File: src/rtl/arb_pkg.sv
// ---------------------------------------------------------------------------
// arb_pkg
// Shared definitions for the four-requester resource arbiter.
//   N_REQ  : number of requesters
//   ID_W   : width of a requester index
//   state_t: arbiter FSM states
//   rotate : reorders a request vector for round-robin arbitration
// ---------------------------------------------------------------------------
package arb_pkg;

    localparam int N_REQ = 4;
    localparam int ID_W  = 2;

    typedef enum logic {
        IDLE = 1'b0,
        BUSY = 1'b1
    } state_t;

    // Position j of the result holds request (last + j) mod N_REQ, so request
    // (last - 1) mod N_REQ lands at the top position and the last owner at
    // the bottom. A highest-bit-wins picker on this vector then searches
    // downward from (last - 1) and reaches the last owner only at the end.
    function automatic logic [N_REQ-1:0] rotate(input logic [N_REQ-1:0] vec,
                                                input logic [ID_W-1:0]  last);
        logic [N_REQ-1:0] rot;
        logic [ID_W-1:0]  src;
        rot = '0;
        for (int j = 0; j < N_REQ; j++) begin
            src    = ID_W'(j) + last;
            rot[j] = vec[src];
        end
        return rot;
    endfunction

endpackage

File: src/rtl/arb_pick_4.sv
// ---------------------------------------------------------------------------
// arb_pick_4
// Combinational four-input priority picker; the highest set bit wins.
//   vec : candidate request vector
//   idx : index of the winning bit (0 when nothing is set)
//   hit : at least one bit of vec is set
// ---------------------------------------------------------------------------
module arb_pick_4
    import arb_pkg::*;
(
    input  logic [N_REQ-1:0] vec,
    output logic [ID_W-1:0]  idx,
    output logic             hit
);

    always_comb begin
        idx = '0;
        hit = |vec;
        if (vec[3]) begin
            idx = 2'd3;
        end else if (vec[2]) begin
            idx = 2'd2;
        end else if (vec[1]) begin
            idx = 2'd1;
        end
    end

endmodule

File: src/rtl/resource_arbiter.sv
// ---------------------------------------------------------------------------
// resource_arbiter
// Shares one downstream resource among four requesters with a grant/release
// handshake. Fixed-priority or round-robin selection, grant held until the
// owner releases or withdraws, with an optional maximum hold time.
//   clk       : clock, rising edge
//   rst       : synchronous active-high reset
//   rr_en     : 0 = fixed priority, 1 = round-robin (sampled when arbitrating)
//   req       : request vector, bit i is requester i
//   rel       : current owner has finished ("release" is a reserved word)
//   gnt       : registered one-hot grant, zero when idle
//   gnt_id    : index of current owner, meaningful while gnt_valid is high
//   gnt_valid : any grant asserted
//   timeout   : one-cycle pulse when a grant is forcibly revoked
// ---------------------------------------------------------------------------
module resource_arbiter
    import arb_pkg::*;
#(
    parameter int HOLD_MAX = 15,
    parameter int CNT_W    = 4
) (
    input  logic             clk,
    input  logic             rst,
    input  logic             rr_en,
    input  logic [N_REQ-1:0] req,
    input  logic             rel,
    output logic [N_REQ-1:0] gnt,
    output logic [ID_W-1:0]  gnt_id,
    output logic             gnt_valid,
    output logic             timeout
);

    localparam logic [CNT_W-1:0] HOLD_LIM = CNT_W'(HOLD_MAX);
    localparam bit               HOLD_ON  = (HOLD_MAX != 0);

    state_t           state, state_n;
    logic [ID_W-1:0]  last_id, last_id_n;
    logic [ID_W-1:0]  gnt_id_n;
    logic [N_REQ-1:0] gnt_n;
    logic [CNT_W-1:0] cnt, cnt_n;
    logic             timeout_n;

    logic [N_REQ-1:0] pick_vec;
    logic [ID_W-1:0]  pick_idx;
    logic             pick_hit;
    logic [ID_W-1:0]  winner;
    logic             end_grant;
    logic             hold_expired;

    // In round-robin mode the picker sees the rotated vector; adding last_id
    // back maps the rotated position to the real requester index.
    assign pick_vec = rr_en ? rotate(req, last_id) : req;
    assign winner   = rr_en ? pick_idx + last_id : pick_idx;

    arb_pick_4 u_pick (
        .vec (pick_vec),
        .idx (pick_idx),
        .hit (pick_hit)
    );

    // A normal end of grant always wins over the hold limit, so a release in
    // the final allowed cycle never raises timeout.
    assign end_grant    = rel | ~req[gnt_id];
    assign hold_expired = HOLD_ON && (cnt == HOLD_LIM) && !end_grant;

    // State and all outputs are registered so nothing passes combinationally
    // from inputs to outputs.
    always_ff @(posedge clk) begin
        if (rst) begin
            state   <= IDLE;
            gnt     <= '0;
            gnt_id  <= '0;
            last_id <= '0;
            cnt     <= '0;
            timeout <= 1'b0;
        end else begin
            state   <= state_n;
            gnt     <= gnt_n;
            gnt_id  <= gnt_id_n;
            last_id <= last_id_n;
            cnt     <= cnt_n;
            timeout <= timeout_n;
        end
    end

    // Next-state: any request starts a grant; a grant ends on release,
    // withdrawal or an expired hold, always passing through IDLE.
    always_comb begin
        state_n = state;
        case (state)
            IDLE:    if (pick_hit) state_n = BUSY;
            BUSY:    if (end_grant || hold_expired) state_n = IDLE;
            default: state_n = IDLE;
        endcase
    end

    // Next values of the registered outputs. Non-owner requests are not
    // looked at during BUSY, so there is no preemption.
    always_comb begin
        gnt_n     = gnt;
        gnt_id_n  = gnt_id;
        last_id_n = last_id;
        cnt_n     = cnt;
        timeout_n = 1'b0;
        case (state)
            IDLE: begin
                gnt_n = '0;
                if (pick_hit) begin
                    gnt_n     = N_REQ'(1) << winner;
                    gnt_id_n  = winner;
                    last_id_n = winner;
                    cnt_n     = CNT_W'(1);
                end
            end
            BUSY: begin
                if (end_grant || hold_expired) begin
                    gnt_n     = '0;
                    cnt_n     = '0;
                    timeout_n = hold_expired;
                end else if (cnt != '1) begin
                    cnt_n = cnt + 1'b1;
                end
            end
            default: begin
                gnt_n = '0;
            end
        endcase
    end

    assign gnt_valid = |gnt;

endmodule

File: config.mk
export PLATFORM = ihp-sg13g2
export DESIGN_NAME = resource_arbiter
export DESIGN_NICKNAME = d
export VERILOG_FILES = /design/src/rtl/arb_pkg.sv /design/src/rtl/arb_pick_4.sv /design/src/rtl/resource_arbiter.sv
export SDC_FILE = /design/constraint.sdc
export NUM_CORES = 1
export LEC_CHECK = 0
export ABC_CLOCK_PERIOD_IN_PS = 1500
export BUFFER_PORTS_ARGS = -buffer_cell sg13g2_buf_2
export CORE_AREA = 17 17 80 83
export CTS_BUF_LIST = sg13g2_buf_16
export CTS_CLUSTER_DIAMETER = 50
export DETAILED_ROUTE_END_ITERATION = 12
export DIE_AREA = 0 0 97 100
export PLACE_DENSITY = 0.66
export SYNTH_ARGS = -nofsm -noshare
export SYNTH_HDL_FRONTEND = slang
export SYNTH_SLANG_ARGS = --single-unit
File: constraint.sdc
create_clock -name clk -period 1.5 [get_ports clk]
set_input_delay 0 -clock clk [delete_from_list [all_inputs] [get_ports clk]]
set_output_delay 0 -clock clk [all_outputs]
set_load 0.05 [all_outputs]
==> results.txt <==
Commonest cells post-synth - 13 x nand2_1, 12 x dfrbpq_1, 12 x o21ai_1
Vias - 960
Die area - 9700 sq um
Slew Viols, Final - 0
Initial Utilization - 0.470
Crit path cell chain - buf_2 -> nand3b_1 -> a21oi_1 -> nor2_2 -> nor4_2 -> a221oi_1 -> nor2_1
Crit path largest cell delay - 0.24 ns
Final Wtd Congestion - 0.491
HP Class - in -> reg
H-tree depth - 1
Most frequent cell after synthesis - nand2_1
Port bufs - 15
Total core area - 3770 sq um
Row count - 16
Reg2Reg Setup Slack - 0.17 ns
Area leader, netlist - dfrbpq_1
Share of the synthesized area in the top cell type - 0.332
Drt pass-1 iters - 4
First-pass GRT wire length - 5.56 mm
Area after DPL - 1990 sq um
I/O pin count - 16
Crit Path Class - reg -> reg
Setup_tns - 0 ns
Die height - 100 um
Yosys reg bits - 12
Congestion Overflow GR - 0
Yosys warns - 1
DR DRC count - 0
Min Tclk post-route - 1.33 ns
DRT antenna net count - 0
Inserted Clock Buffers - 3
Cell chosen for the clock root - buf_16
Clk sink count - 12
Metal2 WL - 1.75 mm
Worst EP arrival - 1.32 ns
Clk pin slew, worst setup/hold paths - 0.02 ns
PD cells - 593 nW/um^2
Layout Utilization - 0.563
Max-fanout violation count - 0
Critical path peak fanout - 8
Overall routed net length - 3.21 mm
Tot Pwr - 0.00126 W
Mapped Cells - 126
CTS Buffer Depth - 2
Lkg Pwr - 110 nW
Final hold violation count - 0
CP startpoint kind - flip-flop
Maxcap violations - 0
Final hold slack - 0.115 ns
Critical path endpoint category - flip-flop
Hold Buf Count CTS - 0
Netlist cell types - 35
Sequential element share of the synthesized area - 0.332
Crit path from - last_id[0]$_SDFFE_PP0P_
Clock Skew - 0.00104 ns
Primary FF master, synth - dfrbpq_1
Metal3 WL post-DR - 1.41 mm
Setup bufs post-CTS - 0
Largest net degree at the start of global routing - 9
CTS tree - built
Status - finished, final reports clean
Hold path cells - 4
CP max stage cell - dfrbpq_1
Fin area - 2130 sq um
FMAX - 752 MHz
Reg2Reg Launch Point - last_id[0]$_SDFFE_PP0P_
DP Wirelength - 2.67 mm
Filler cells - 227
Slew headroom - 0.916
Post-detailed-route wirelength per cell - 20.3 um
Worst Path Required - 1.50 ns
Reg-to-reg endpoint - cnt[1]$_SDFFE_PP0P_
Metal4 WL - 52 um
Vias in the first global route - 965
Total Routing Usage GR - 0.0526
Syn-to-layout area delta - 20.0%
Reg2Reg Depth - 7
Final setup violation count - 0
Post-Syn Area per Cell - 14.1 sq um
Initial antenna violation count - 0
ANT cells - 0
Cell area after synthesis - 1770 sq um
Top post-synthesis cells by area - dfrbpq_1 33%, o21ai_1 6.1%, or2_1 5.6%
Nets - 168
End point of the critical path - cnt[1]$_SDFFE_PP0P_
Worst-Margin Slew - 0.211 ns
Final period utilization - 0.886
RSZ-0062 raised after global routing - no
Die width - 97 um
Clk Latency, worst-skew pair - 0.12 ns
Vias per inst - 6.08
Worst vdd ir - 3500 uV
Initial drt markers - 101
Well Taps - 0
Share of cells above drive strength 1 - 0.177
[stage by stage]
stage	instances	setup WS (ns)
5_1_grt	158	0.0523
3_3_place_gp	155	0.152
2_1_floorplan	137	0.157
3_5_place_dp	155	0.142
6_report	158	0.171
4_1_cts	158	0.126
[final cells by class]
| cell class | count | area, sq um | area share |
|---|---|---|---|
| clock buffers | 3 | 136 | 0.0640 |
| multi-input cells | 104 | 1100 | 0.515 |
| inverters | 5 | 27.2 | 0.0128 |
| tie cells | 12 | 87.1 | 0.0410 |
| repair buffers | 22 | 192 | 0.0904 |
| flip-flops and latches | 12 | 588 | 0.276 |
[cells by family (layout without fill, tap and decap cells)]
logic type      count (synthesis)  after routing  share of synthesized area
simple gates                   69             69                      0.379
compound gates                 28             28                      0.161
flops                          12             12                      0.332
buf+inv                         9             30                     0.0461
mux                             5              5                     0.0624
xor+xnor                        2              2                     0.0164
other cells                     1             12                    0.00409
[power by group]
group          switching (W)  total (W)  internal (W)
Combinational       0.000222   0.000371      0.000150
Sequential         0.0000265   0.000508      0.000482
Clock              0.0000910   0.000382      0.000291
Total               0.000339    0.00126      0.000922
[per-layer routing]
metal | part of all wire | global-route usage | vias up
Metal1 | - | - | 512
Metal2 | 0.54 | 0.140 | 430
Metal3 | 0.44 | 0.0798 | 18
Metal4 | 0.016 | 0 | 0
Metal5 | 0 | 0 | -
[registers in the layout (all words and copies together), names as in the netlist]
signal and flops:
cnt 4, state 1, timeout 1, last_id 2, gnt 4
[worst min-delay path by stage]
stage,startpoint,to,slack [ns]
3_3_place_gp,rst,cnt[3]$_SDFFE_PP0P_,0.23
3_5_place_dp,rst,cnt[3]$_SDFFE_PP0P_,0.24
6_report,rel,cnt[0]$_SDFFE_PP0P_,0.12
5_1_grt,rst,cnt[3]$_SDFFE_PP0P_,0.13
4_1_cts,rst,cnt[3]$_SDFFE_PP0P_,0.11
2_1_floorplan,rel,cnt[0]$_SDFFE_PP0P_,0.15
[worst max-delay path: cells and delay by family, from the launching register on]
family	cells	cell delay [ns]
buffers and inverters	1	0.16
flip-flops	1	0.24
AO/OA/AOI/OAI	2	0.28
AND/OR/NAND/NOR	4	0.52
[timing repair]
item | in CTS | in global routing
resized for setup | 0 | 1
hold endpoints to repair | 0 | 0
endpoints found under the setup margin | 0 | 1
[placed cells by master, fill, tap and decap left out]
master	count
inv_1	5
a22oi_1	2
tiehi	12
nand2_2	1
nor4_2	1
nand4_1	1
nor2_2	1
or2_1	11
xor2_1	1
or4_1	1
buf_1	4
and2_1	1
nand3_1	3
mux4_1	1
nand2_1	13
or3_1	1
nand3b_1	4
nor3_1	7
o21ai_1	12
nor3_2	3
and3_1	4
a21oi_1	8
buf_16	3
nand2b_1	4
buf_2	18
nor2b_2	1
mux2_1	4
xnor2_1	1
nor4_1	1
a221oi_1	3
nor2b_1	3
dfrbpq_1	12
nor2_1	8
a21o_1	3
Power figures use the tool's default switching activity.
